`src/rtl/riscv_defines.sv`:
```
// Shared types for the branch predictor: 2-bit counter states, prediction modes
// and the saturating counter step.
package riscv_defines;

  typedef enum logic [1:0] {
    STRONG_NT = 2'b00,
    WEAK_NT   = 2'b01,
    WEAK_T    = 2'b10,
    STRONG_T  = 2'b11
  } bht_state_t;

  typedef enum logic {
    PRED_STATIC_NT = 1'b0,
    PRED_BIMODAL   = 1'b1
  } pred_mode_t;

  // Taken moves toward STRONG_T, not-taken toward STRONG_NT; both ends saturate.
  function automatic bht_state_t bht_next(input bht_state_t cur, input logic taken);
    bht_state_t nxt;
    nxt = cur;
    case (cur)
      STRONG_NT: nxt = taken ? WEAK_NT  : STRONG_NT;
      WEAK_NT:   nxt = taken ? WEAK_T   : STRONG_NT;
      WEAK_T:    nxt = taken ? STRONG_T : WEAK_NT;
      STRONG_T:  nxt = taken ? STRONG_T : WEAK_T;
      default:   nxt = WEAK_NT;
    endcase
    return nxt;
  endfunction

endpackage

```
`src/rtl/bht_table.sv`:
```
// Branch history table: array of 2-bit counters, one combinational read port and
// one read-modify-write update port, asynchronously reset to WEAK_NT.
module bht_table
  import riscv_defines::*;
#(
  parameter int unsigned ENTRIES = 16,
  localparam int unsigned IDX_W = $clog2(ENTRIES)
) (
  input  logic             clk,
  input  logic             rst_n,
  input  logic [IDX_W-1:0] rd_idx,
  output bht_state_t       rd_state,
  input  logic             wr_en,
  input  logic [IDX_W-1:0] wr_idx,
  input  logic             wr_taken
);

  bht_state_t entries [ENTRIES];

  always_ff @(posedge clk or negedge rst_n) begin
    if (!rst_n) begin
      for (int i = 0; i < int'(ENTRIES); i++) begin
        entries[i] <= WEAK_NT;
      end
    end else if (wr_en) begin
      entries[wr_idx] <= bht_next(entries[wr_idx], wr_taken);
    end
  end

  // Read sees the stored value only, so a same-cycle update is not bypassed.
  assign rd_state = entries[rd_idx];

endmodule

```
`src/rtl/branch_predict_resolver.sv`:
```
// Decode-stage branch prediction and execute-stage resolution: flags mispredicts
// and jumps, produces the redirect PC and keeps a saturating mispredict tally.
module branch_predict_resolver
  import riscv_defines::*;
#(
  parameter int unsigned XLEN         = 32,
  parameter int unsigned BHT_ENTRIES  = 16,
  parameter pred_mode_t  PREDICT_MODE = PRED_BIMODAL
) (
  input  logic            clk,
  input  logic            rst_n,
  input  logic [XLEN-1:0] d_pc,
  output logic            d_pred_taken,
  input  logic            e_valid,
  input  logic            e_stall,
  input  logic            e_is_branch,
  input  logic            e_is_jump,
  input  logic [XLEN-1:0] e_pc,
  input  logic            e_pred_taken,
  input  logic            e_actual_taken,
  input  logic [XLEN-1:0] e_target,
  output logic            flag,
  output logic            flush_d,
  output logic            flush_e,
  output logic [XLEN-1:0] redirect_pc,
  output logic [31:0]     mispredict_count
);

  localparam int unsigned IDX_W = $clog2(BHT_ENTRIES);
  localparam bit BIMODAL = (PREDICT_MODE == PRED_BIMODAL);

  logic [IDX_W-1:0] d_idx;
  logic [IDX_W-1:0] e_idx;
  bht_state_t       d_state;
  logic             active;
  logic             bht_we;
  logic [XLEN-1:0]  e_pc_next;
  logic [31:0]      mispredict_count_q;

  assign d_idx     = d_pc[IDX_W+1:2];
  assign e_idx     = e_pc[IDX_W+1:2];
  assign active    = e_valid & ~e_stall;
  assign e_pc_next = e_pc + XLEN'(4);

  // A jump wins over a simultaneous branch indication and never trains the table.
  assign bht_we = BIMODAL & active & e_is_branch & ~e_is_jump;

  bht_table #(
    .ENTRIES (BHT_ENTRIES)
  ) u_bht (
    .clk      (clk),
    .rst_n    (rst_n),
    .rd_idx   (d_idx),
    .rd_state (d_state),
    .wr_en    (bht_we),
    .wr_idx   (e_idx),
    .wr_taken (e_actual_taken)
  );

  assign d_pred_taken = BIMODAL ? d_state[1] : 1'b0;

  always_comb begin
    flag        = 1'b0;
    redirect_pc = '0;
    if (rst_n && active) begin
      if (e_is_jump) begin
        flag        = 1'b1;
        redirect_pc = e_target;
      end else if (e_is_branch && (e_pred_taken != e_actual_taken)) begin
        flag        = 1'b1;
        redirect_pc = e_actual_taken ? e_target : e_pc_next;
      end
    end
  end

  assign flush_d = flag;
  assign flush_e = flag;

  always_ff @(posedge clk or negedge rst_n) begin
    if (!rst_n) begin
      mispredict_count_q <= '0;
    end else if (flag && (mispredict_count_q != 32'hFFFF_FFFF)) begin
      mispredict_count_q <= mispredict_count_q + 32'd1;
    end
  end

  assign mispredict_count = mispredict_count_q;

endmodule

```
`config.mk`:
```
export PLATFORM = ihp-sg13g2
export DESIGN_NAME = branch_predict_resolver
export DESIGN_NICKNAME = d
export VERILOG_FILES = /design/src/rtl/riscv_defines.sv /design/src/rtl/bht_table.sv /design/src/rtl/branch_predict_resolver.sv
export SDC_FILE = /design/constraint.sdc
export NUM_CORES = 1
export LEC_CHECK = 0
export ABC_AREA = 1
export BUFFER_PORTS_ARGS = -buffer_cell sg13g2_buf_2
export CAP_MARGIN = 10
export CORE_AREA = 18 18 145 148
export CTS_CLUSTER_SIZE = 7
export DETAILED_ROUTE_END_ITERATION = 8
export DIE_AREA = 0 0 163 166
export PLACE_DENSITY = 0.82
export SLEW_MARGIN = 25
export SYNTH_ARGS = -nofsm -noshare
export SYNTH_HDL_FRONTEND = slang
export SYNTH_SLANG_ARGS = --single-unit
```
`constraint.sdc`:
```
create_clock -name clk -period 3.3 [get_ports clk]
set_clock_uncertainty 0.2 [all_clocks]
set_input_delay 0.495 -clock clk [delete_from_list [all_inputs] [get_ports clk]]
set_output_delay 0.495 -clock clk [all_outputs]
set_load 0.005 [all_outputs]
```
==> impl.org, run 1 <==
** Synth
- After synthesis, the share of cell area in mux cells is 0.
- Cell accounting for the most synthesized area :: sg13g2_dfrbpq_1
- Synthesized-area fraction occupied by and/or/nand/nor cells :: 0.2568
- Sequential cell area fraction in the yosys report :: 0.3754
- By area the synthesized netlist is led by sg13g2_dfrbpq_1, sg13g2_nand2_1, sg13g2_o21ai_1, sg13g2_a21oi_1, sg13g2_inv_1.
- Counting every net in the synthesized netlist gives 771.
- By area, the combinational part of the netlist is dominated by simple AND/OR/NAND/NOR gates.
- The compound-cell area share of the yosys netlist was 0.2115.
- Most common flop cell mapped by yosys :: sg13g2_dfrbpq_1
- Each instance of the synthesized netlist takes up on average 12.52 µm².
- Counting distinct cell types in the post-synthesis netlist gives 29.
- For this run, the number of Yosys warnings is 1.
- Number of synthesized register bits :: 64
- The mapped netlist covers 8352 µm².
- Fraction of synthesized cell area in xor and xnor cells :: 0.06084
- Fraction of post-synthesis cell area in the top cell type by area :: 0.3754
- Synthesis produced a netlist whose cell count is 667.

** Clock tree
- Number of buffers added by the clock tree synthesis step :: 17
- The clock passes through at most 2 buffers.
- TritonCTS built the clock tree.
- Buffers inserted to repair hold after CTS numbered 0.
- In this run the number of H-tree levels came out at 4.
- The tree is rooted in a sg13g2_buf_4.
- Clock-pin slew was measured on the worst setup and hold paths at 30 ps.
- At the later pin of the worst-skew pair, clock insertion delay measures 340 ps.
- Clock tree synthesis found a total of 64 sinks.

** Floorplanning
- Starting Density :: 0.5128
- The die is 166 µm tall.
- Num tapcells :: 0
- The floorplan has 34 rows.
- The floorplan step defined a die boundary enclosing 27060 µm².
- In this run the horizontal extent of the chip is 163 µm.
- The core region is 16290 µm².
- For this design the top-level I/O count stands at 172.

** Cells and area
- Leading cell type in the layout, fill and taps excluded :: sg13g2_buf_2
- Antenna diode instance count :: 0
- Area of all sequential standard cells :: 3135 µm²
- Layout overhead on the synthesized area :: 24.79%
- Number of inserted filler cells in the final layout :: 876
- The library cells used most frequently in the layout, excluding fill and tap cells, are sg13g2_buf_2, sg13g2_nand2_1, sg13g2_o21ai_1.
- Summing all multi-input logic gate instances after layout gives 4509 µm².
- The net count of the finished layout is 976.
- Fraction of final layout cells with drive strength greater than 1 :: 0.2184

** Placed design
- The HPWL after detailed placement is 16580 µm.
- At the end of routability-driven placement, the weighted congestion stood at 0.5514.
- Input and output buffers added on the ports amount to 143.

** Route
- Metal2 WL :: 10920 µm
- The detail route stage leaves a number of antenna-violating nets equal to 0.
- Number of search-and-repair iterations in the first detailed-routing pass :: 7
- Via Count :: 5171
- In the detailed route, the total length drawn on Metal4 is 1125 µm.
- Routed wire length :: 20040 µm
- Detailed routing placed a total of 7959 µm of wire on Metal3.
- Initial DRC count :: 308
- Routed length per instance :: 23.04 µm
- DR vias/cell :: 5.944
- In the routed design, unresolved DRC markers number 0.

** Setup path
- On the worst path, the slowest cell contributes a delay of 200 ps.
- Traced cell by cell, the critical path runs through buf_16 -> nand2_2 -> nor2_2 -> nand3_1 -> nor2_2 -> nand2_2 -> nor2b_2 -> buf_2 -> nand4_1 -> nor3_2 -> nand3_1 -> nor2_2 -> nand4_1 -> nor3_2 -> nand3_1 -> nand2_1 -> nand3_1 -> nand2b_1 -> a21oi_2 -> buf_2.
- Endpoint class of the critical path :: output pin
- Worst path required time :: 2600 ps
- On the critical path, the stage with the largest delay is an instance of sg13g2_nand4_1.
- Top cell by count, worst path :: sg13g2_nand3_1
- Setup Crit Path Kind :: input pin to output pin
- The kind of cell with the highest combined delay along the critical path is simple AND/OR/NAND/NOR gates.
- Buffer and inverter count on the worst path :: 3
- Arrival @ worst endpoint :: 2450 ps
- Of all nets on the critical path, the largest fanout is 3.
- The worst setup path is launched from an input pin.

** GRT
- Maximum number of pins on one net before global-route repair :: 17
- In the global route stage, overall resource usage came out at 0.09858.
- The total overflow left after global routing is 0.
- Global-route wire length before repair :: 31460 µm
- The via count of the first global-routing pass is 4907.
- The initial antenna violation count came to 0.

** Timing
- Based on the critical path, the design can be clocked at up to 317.6 MHz.
- At the pin with the least slew margin, the transition time is 237.8 ps.
- Dividing the final minimum period by the clock period gives 0.9542.
- The worst pin sits at a relative slew slack of 0.9051.
- Across all hold checks on the routed design, the worst slack comes to 92.74 ps.
- After layout, the minimum clock period comes to 3149 ps.
- RSZ-0062 raised after global routing :: true
- Final setup violation count :: 0
- The number of max-slew violations in the final report was 0.
- Pins over their fanout limit :: 1
- Hold Vio Cnt, Final :: 0

** Power
- The analysis attributes to cell leakage a power of 423.8 nW.
- IR drop worst, VDD :: 3.391 mV
- Overall power consumption :: 2.261 mW
- Power density cells :: 216.9 nW/µm²

** Flow run
- Max Cap Viol :: 0

** Run status
- The final reports fail on fanout limit.
- Result of the run :: finished with violations

** Worst hold path
- The min-delay analysis places its worst path in the category register to register.
[power breakdown]
part	switching [mW]	total, mW	internal [mW]
clock network	0.212	0.577	0.365
registers	0.0704	1.28	1.21
logic	0.212	0.401	0.189
[worst min-delay path, stage by stage, from the launching register on]
cell and delay [ps]:
sg13g2_dfrbpq_1 180, sg13g2_nand2_1 40, sg13g2_o21ai_1 40
[Yosys cell counts (5+ instances only)]
| cell | count |
|---|---|
| sg13g2_nand2_1 | 137 |
| sg13g2_o21ai_1 | 102 |
| sg13g2_inv_1 | 90 |
| sg13g2_dfrbpq_1 | 64 |
| sg13g2_a21oi_1 | 54 |
| sg13g2_nor2_1 | 54 |
| sg13g2_xnor2_1 | 31 |
| sg13g2_a22oi_1 | 24 |
| sg13g2_buf_1 | 18 |
| sg13g2_nor3_1 | 15 |
| sg13g2_nand3_1 | 12 |
| sg13g2_nand2b_1 | 11 |
| sg13g2_nand4_1 | 9 |
| sg13g2_a21o_1 | 6 |
| sg13g2_and2_1 | 6 |
| sg13g2_nor2b_1 | 6 |
| sg13g2_nor3_2 | 5 |
[cell families (layout without fill, tap and decap cells)]
group	Yosys count	after routing
XOR/XNOR	35	35
buffers and inverters	115	318
flip-flops	64	64
AND/OR/NAND/NOR	266	266
AO/OA/AOI/OAI	187	187
[timing repair]
| item | in CTS | in global routing |
|---|---|---|
| pin swaps | 0 | 25 |
| resized for setup | 1 | 27 |
| setup buffers | 0 | 10 |
| endpoints found under the setup margin | 1 | 30 |
| cloned | 0 | 0 |
[registers in the layout (all words and copies together) (netlist names)]
signal            flops
mispredict_count     32
u_bht.entries        32
[metal layers]
| layer | global-route usage | part of all wire | vias up |
|---|---|---|---|
| Metal4 | 0.001633 | 0.056 | 6 |
| Metal1 | - | - | 2649 |
| Metal2 | 0.2616 | 0.54 | 2282 |
| Metal3 | 0.1433 | 0.40 | 234 |
| Metal5 | 0 | 0.0018 | - |
[stage by stage]
stage                     TNS (ps)    util  instances  area (µm²)  setup slack [ps]
after floorplan                  0       -        667        8352             112.2
after global placement           0  0.5995        843        9763             104.8
after detailed placement         0  0.5995        843        9763             15.98
after CTS                        0  0.6240        860       10160             35.71
after global routing        -467.4  0.6399        870       10420            -114.6
final                            0  0.6399        870       10420             151.0
[area by class of cell]
class	instances	share of cell area
Timing Repair Buffer	211	0.1819
Sequential cell	64	0.3008
Multi-Input combinational cell	488	0.4326
Clock buffer	17	0.03760
Inverter	90	0.04701
[path summary, 6_finish.rpt]
path | startpoint | end | slack [ps] | cells past startpoint
max in group asynchronous | rst_n | u_bht.entries[7] | 1970 | 4
hold reg to reg | u_bht.entries[4] | u_bht.entries[4] | 90 | 2
hold / removal | u_bht.entries[4] | u_bht.entries[4] | 90 | 2
setup reg to reg | mispredict_count[0] | mispredict_count[20] | 310 | 17
setup / recovery | e_pc[4] | redirect_pc[31] | 150 | 20
min in group asynchronous | rst_n | mispredict_count[12] | 190 | 1
(Power assumes the default switching activity.)
==> run 2: changes to the inputs <==
Settings changed: BUFFER_PORTS_ARGS -buffer_cell sg13g2_buf_2 to unset, CAP_MARGIN 10 to 40, CORE_AREA 18 18 145 148 to 18 18 134 137, DIE_AREA 0 0 163 166 to 0 0 152 155, DONT_BUFFER_PORTS set to 1, MAX_ROUTING_LAYER set to Metal4, PLACE_DENSITY 0.82 to 0.81.
==> impl.org, run 2 (synthesis results as in run 1) <==
** Cells and area
- The layout net count is 809 (-17%).
- Most frequent cells in the layout :: sg13g2_nand2_1, sg13g2_o21ai_1, sg13g2_inv_1
- The antenna diode instance count is 0 (unchanged).
- Leaving out fill and tap cells, the most frequent cell in the layout is sg13g2_nand2_1.
- The area used by multi-input combinational logic was 4463 µm² (-1.0%).
- Number of inserted filler cells in the final layout :: 718 (-18%)
- The sequential cell area came to 3135 µm² (unchanged).
- The fraction of final layout cells with drive strength greater than 1 was 0.05263 (-0.1658).
- Relative to the synthesized area, the layout overhead comes to 5.410%.

** Placed design
- The total of buffers placed on input and output ports is 0 (-100%).
- Routability congestion estimate :: 0.7375 (+34%)
- DP Wirelength :: 14270 µm (-14%)

** Clock tree
- The clock insertion delay at the later pin of the skew report was 330 ps (about the same).
- CTS hold repair buffers :: 0 (unchanged)
- The count of clock tree sinks came to 64 (unchanged).
- H-tree Lvls :: 4 (unchanged)
- Number of buffers added by the clock tree synthesis step :: 17 (unchanged)
- TritonCTS built the clock tree.
- The tree is rooted in a sg13g2_buf_4.
- Number of buffers on the longest clock path :: 2 (unchanged)
- The clock-pin slew on the worst setup and hold paths was 30 ps (about the same).

** Timing
- Pins over their fanout limit :: 1 (unchanged)
- Actual slew at the worst max-slew pin :: 260.3 ps (+22.45 ps)
- The max-slew headroom at the worst pin was 0.8962 (-0.008955).
- Final worst path period share :: 0.9312 (-0.02301)
- Final Max Tran Viols :: 0 (unchanged)
- The minimum clock period came to 3073 ps (-75.92 ps).
- Hold Vio Cnt, Final :: 0 (unchanged)
- Maximum frequency from static timing analysis :: 325.4 MHz (+2.5%)
- The total setup violations reported at the end of the flow is 0 (unchanged).
- The worst hold margin is 66.90 ps (-25.83 ps).
- The post-route setup TNS was 0 ps (unchanged).

** Route
- DRC errors left :: 0 (unchanged)
- The vias per cell was 6.486 (+9.1%).
- Routed wire length :: 17790 µm (-11%)
- Initial DRC count :: 231 (-25%)
- The detailed-router iteration count before antenna repair was 5 (-2).
- The routed wirelength normalized by instance count was 25.30 µm (+9.8%).
- The remaining number of nets flagged by the antenna check after routing came to 0 (unchanged).
- The number of vias after detailed routing was 4560 (-12%).

** Power
- The power per standard cell area came to 242.5 nW/µm² (+12%).
- The leakage power summed over all cells was 332.9 nW (-21%).
- The largest vdd supply drop was 3.247 mV (-4.3%).

** Flow run
- The max capacitance violation total came to 0 (unchanged).

** Floorplanning
- The number of top-level pins was 172 (unchanged).
- The width of the chip came to 152 µm (-6.7%).
- Height of the die :: 155 µm (-6.6%)
- The number of cell rows was 31 (-8.8%).
- Placeable core region :: 13560 µm² (-17%)
- Starting Density :: 0.6161 (+0.1033)
- Num tapcells :: 0 (unchanged)
- Area enclosed by the die boundary :: 23560 µm² (-13%)

** Run status
- Violations in the final reports :: fanout limit
- The run finished, with violations left.

** GRT
- The global routing usage on Metal2 was 0.2835 (+0.02186).
- The total grt overflow is 0 (unchanged).
- The largest net degree at the start of global routing is 66 (+49).
- Metal3 capacity usage during global routing :: 0.1474 (+0.004156)
- Number of antenna violations at the first check in global routing :: 0 (unchanged)
- The fraction of Metal4 tracks used by global routing came to 0.002771 (+0.001138).
- GRT Resource Usage Total :: 0.1448 (+0.04626)
- The wire length of the first global-routing pass was 28450 µm (-9.6%).
- The via count of the first global-routing pass is 4322 (-12%).
- Peak-usage layer in the global routing report :: Metal2

** Setup path
- The arrival time at the worst endpoint came to 2380 ps (-70 ps).
- CP peak stage delay :: 160 ps (-40 ps)
- CP Cell Sequence :: nand2_1 -> nor2_2 -> nand3_1 -> nor2_1 -> nand2_1 -> nor2b_2 -> nand2_2 -> nor2_1 -> nand3_1 -> nor2_2 -> nand3_1 -> nor3_1 -> nand3_1 -> nor2_2 -> nand2_1 -> nor3_1 -> nand3b_1 -> nand2b_1 -> a21oi_1
- Slowest-stage cell, CP :: sg13g2_nand3_1
- The cell family contributing the most delay on the critical path is simple AND/OR/NAND/NOR gates.
- STA classifies the critical path endpoint as an output pin.
- Buffer and inverter count on the worst path :: 0 (-3)
- Top cell by count, worst path :: sg13g2_nand3_1
- The critical path is of the input pin to output pin type.
- STA classifies the critical path startpoint as an input pin.
- Worst path required time :: 2600 ps (about the same)
- The worst-path maximum fanout is 4 (+1).

** Worst hold path
- The tightest min-delay check is of the input pin to async pin type.
## run 2: changes by cell type in the layout (fill, tap and decap cells not counted)
cell and change:
sg13g2_nand2_2 -4, sg13g2_a21oi_1 +1, sg13g2_buf_8 -2, sg13g2_nor2_1 +3
sg13g2_buf_1 -24, sg13g2_nor3_2 -2, sg13g2_a21oi_2 -1, sg13g2_buf_16 -2
sg13g2_nand2_1 +4, sg13g2_nor3_1 +2, sg13g2_buf_2 -139, sg13g2_nor2_2 -3
## run 2: timing repair
action                     in CTS  in global routing
setup buffers                   0                  2
resized for setup               0                  8
setup endpoints to repair       0                 31
## run 2: area by class of cell
cell class              count  share of cell area
repair buffers             44             0.03669
multi-input cells         488              0.5070
inverters                  90             0.05565
flip-flops and latches     64              0.3561
clock buffers              17             0.04452
## run 2: routing by layer
layer   routed length, µm  vias to the layer above
Metal1                  -                     2308
Metal2               9443                     2070
Metal3               7353                      182
Metal4                992                        0
Metal5                  0                        -
## run 2: power by group
group	internal, mW	total (mW)	switching (mW)
Clock	0.364	0.575	0.211
Sequential	1.21	1.30	0.0825
Combinational	0.110	0.264	0.154
## run 2: path summary, 6_finish.rpt
| path | end | slack, ps | cells after the start | start |
|---|---|---|---|---|
| worst min-delay path | mispredict_count[14] | 70 | 0 | rst_n |
| worst min register to register | u_bht.entries[12] | 90 | 2 | u_bht.entries[12] |
| worst max register to register | mispredict_count[16] | 380 | 17 | mispredict_count[0] |
| min in group clk | u_bht.entries[12] | 90 | 2 | u_bht.entries[12] |
| max in group asynchronous | u_bht.entries[31] | 2770 | 0 | rst_n |
| worst max-delay path | redirect_pc[28] | 230 | 19 | e_pc[3] |
## run 2: stage by stage
step | setup WS (ps) | utilization | cell area, µm² | instances | power (mW)
2_1_floorplan | 112.2 | - | 8352 | 667 | 1.496
3_3_place_gp | 144.1 | 0.6161 | 8352 | 684 | 1.545
3_5_place_dp | 32.87 | 0.6161 | 8352 | 684 | 1.568
4_1_cts | 29.57 | 0.6450 | 8744 | 701 | 2.146
5_1_grt | -24.66 | 0.6494 | 8803 | 703 | 2.227
6_report | 226.9 | 0.6494 | 8803 | 703 | 2.135
==> run 3: changes to the inputs <==
--- a/config.mk
+++ b/config.mk
@@ -13,4 +13,5 @@
 export DIE_AREA = 0 0 152 155
 export DONT_BUFFER_PORTS = 1
+export HOLD_SLACK_MARGIN = 0.05
 export MAX_ROUTING_LAYER = Metal4
 export PLACE_DENSITY = 0.81
==> constraint.sdc (replaced) <==
create_clock -name clk -period 3.3 [get_ports clk]
set_clock_uncertainty 0.2 [all_clocks]
set_input_delay 0.33 -clock clk [delete_from_list [all_inputs] [get_ports clk]]
set_output_delay 0.33 -clock clk [all_outputs]
set_load 0.005 [all_outputs]
==> impl.org, run 3 (synthesis results as in run 1) <==
** Cells and area
- Layout overhead on the synthesized area :: 6.496%
- Most frequent cells in the layout :: sg13g2_nand2_1, sg13g2_o21ai_1, sg13g2_inv_1
- Leading cell type in the layout, fill and taps excluded :: sg13g2_nand2_1
- The number of fillers in the final layout came to 726 (+1.1%).
- Layout Nets :: 819 (+1.2%)
- Fraction of final layout cells with drive strength greater than 1 :: 0.04769 (-0.004946)

** GRT
- The largest net degree at the start of global routing came to 65 (-1.5%).
- Number of antenna violations at the first check in global routing :: 1 (+1)
- Vias in the first global route :: 4189 (-3.1%)
- The overall global routing resource usage was 0.1413 (-0.003544).
- Global-route wire length before repair :: 27480 µm (-3.4%)
- Congestion Overflow GR :: 0 (unchanged)

** Clock tree
- Clk Latency, worst-skew pair :: 330 ps (about the same)
- TritonCTS built the clock tree.
- Number of buffers on the longest clock path :: 2 (unchanged)
- CTS clock-pin slew for the worst setup and hold paths :: 30 ps (about the same)
- The number of CTS-inserted buffers came to 17 (unchanged).
- H-tree Lvls :: 4 (unchanged)
- Sinks on the clock net :: 64 (unchanged)
- The cell sitting at the root of the clock tree is a sg13g2_buf_4.

** Placed design
- The detailed-placement wirelength estimate is 13890 µm (-2.7%).
- I/O Buffers :: 0 (unchanged)
- The weighted congestion reported at the end of routability-driven placement is 0.7345 (-0.41%).

** Route
- The total routed wire length on the Metal2 layer was 9543 µm (+1.1%).
- The routed wirelength normalized by instance count was 25.25 µm (-0.22%).
- DRC errors left :: 0 (unchanged)
- The remaining number of nets flagged by the antenna check after routing was 0 (unchanged).
- DR vias/cell :: 6.397 (-1.4%)
- Wire length on Metal3 :: 7613 µm (+3.5%)
- Metal4 wire length :: 895 µm (-9.8%)
- Number of search-and-repair iterations in the first detailed-routing pass :: 5 (unchanged)
- Routed wire length :: 18050 µm (+1.5%)
- Initial DRC count :: 309 (+34%)
- The number of vias after detailed routing came to 4574 (+0.31%).

** Timing
- The highest attainable clock frequency was 333.7 MHz (+2.6%).
- Worst slew margin relative to its limit :: 0.9006 (+0.004394)
- Final setup violation count :: 0 (unchanged)
- The number of max-fanout violations in the final report was 1 (unchanged).
- Setup_tns :: 0 ps (unchanged)
- The number of max-slew violations in the final report is 0 (unchanged).
- The minimum clock period is 2997 ps (-76.45 ps).
- Actual slew at the worst max-slew pin :: 249.3 ps (-11.02 ps)
- The number of endpoints with negative hold slack in the final report was 0 (unchanged).
- Final worst path period share :: 0.9081 (-0.02317)

** Power
- The power per standard cell area was 240.8 nW/µm² (-0.69%).
- The largest vdd supply drop was 3.190 mV (-1.8%).
- The overall power consumption came to 2.142 mW (+0.33%).
- Leakage component of the power :: 326.4 nW (-2.0%)

** Run status
- The run finished, with violations left.
- Violations in the final reports :: fanout limit

** Setup path
- The worst setup path is captured at an output pin.
- The worst setup path is of the input pin to output pin kind.
- The worst-case register-to-register setup slack was 320 ps (-60 ps).
- Kind of launch point of the worst setup path :: input pin
- The data required time of the worst path came to 2770 ps (+170 ps).
- The worst-path maximum fanout was 5 (+1).
- The arrival time at the worst endpoint is 2470 ps (+90 ps).

** Floorplanning
- The inserted tap cell count was 0 (unchanged).
- The number of cell rows was 31 (unchanged).
- The effective utilization at floorplan came to 0.6161 (unchanged).
- Number of top-level pins :: 172 (unchanged)
- The die extent in y came to 155 µm (unchanged).
- The core outline area was 13560 µm² (unchanged).
- The width of the chip was 152 µm (unchanged).
- The die footprint came to 23560 µm² (unchanged).

** Flow run
- Max Cap Viol :: 0 (unchanged)

** Worst hold path
- The path class of the tightest hold or removal check is input pin to register.
==> run 3: final timing paths <==
| kind | to | depth (start not counted) | startpoint |
|---|---|---|---|
| max | redirect_pc[28] | 19 | e_pc[3] |
| min | mispredict_count[31] | 4 | e_is_branch |
| max reg2reg | mispredict_count[19] | 17 | mispredict_count[0] |
| min reg2reg | u_bht.entries[24] | 2 | u_bht.entries[24] |
| max in group asynchronous | mispredict_count[8] | 4 | rst_n |
| min in group asynchronous | mispredict_count[31] | 2 | rst_n |
==> run 3: cell type report <==
type,count,area [µm²],share of cell area
inverters,90,489.9,0.05508
flip-flops and latches,64,3135,0.3525
repair buffers,54,413.7,0.04651
clock buffers,17,391.9,0.04406
multi-input cells,488,4453,0.5006
diodes,2,10.89,0.001224
==> run 3: report_power, final <==
part	internal (mW)	total (mW)	switching, mW
sequential	1.21	1.30	0.0832
combinational	0.113	0.275	0.162
clock	0.364	0.571	0.207
total	1.69	2.14	0.452
==> run 3: layer usage <==
metal,up-vias,global-route usage,part of all wire
Metal5,-,-,0
Metal4,0,0.0009897,0.050
Metal3,169,0.1460,0.42
Metal2,2074,0.2753,0.53
Metal1,2331,-,-
==> run 3: repair_timing <==
| action | CTS | global route |
|---|---|---|
| setup endpoints to repair | 0 | 20 |
| hold endpoints to repair | 66 | 0 |
| setup buffers | 0 | 6 |
| hold buffers | 2 | 0 |
| gates resized for setup | 0 | 5 |
==> run 3: per-stage QoR <==
stage	setup WS (ps)	hold WS, ps	cells	cell area [µm²]	util
after floorplan	442.2	67.88	667	8352	-
after global placement	231.2	76.41	677	8299	0.6122
after detailed placement	167.1	82.25	677	8299	0.6122
after CTS	160.9	53.19	696	8724	0.6436
after global routing	-27.11	52.66	715	8894	0.6561
final	303.4	69.53	715	8894	0.6561
==> run 3: worst max-delay path, cell delays in order <==
cell	delay [ps]
sg13g2_nand2_1	130
sg13g2_nor2_2	140
sg13g2_nand3_1	120
sg13g2_nor2_1	100
sg13g2_nand2_1	70
sg13g2_nor2b_1	140
sg13g2_nand2_1	140
sg13g2_nor2_1	100
sg13g2_nand3_1	100
sg13g2_nor2_1	120
sg13g2_nand3_1	110
sg13g2_nor3_1	100
sg13g2_nand3_1	160
sg13g2_nor2_2	120
sg13g2_nand2_1	110
sg13g2_nor3_1	100
sg13g2_nand3b_1	100
sg13g2_nand2b_1	60
sg13g2_a21oi_1	100
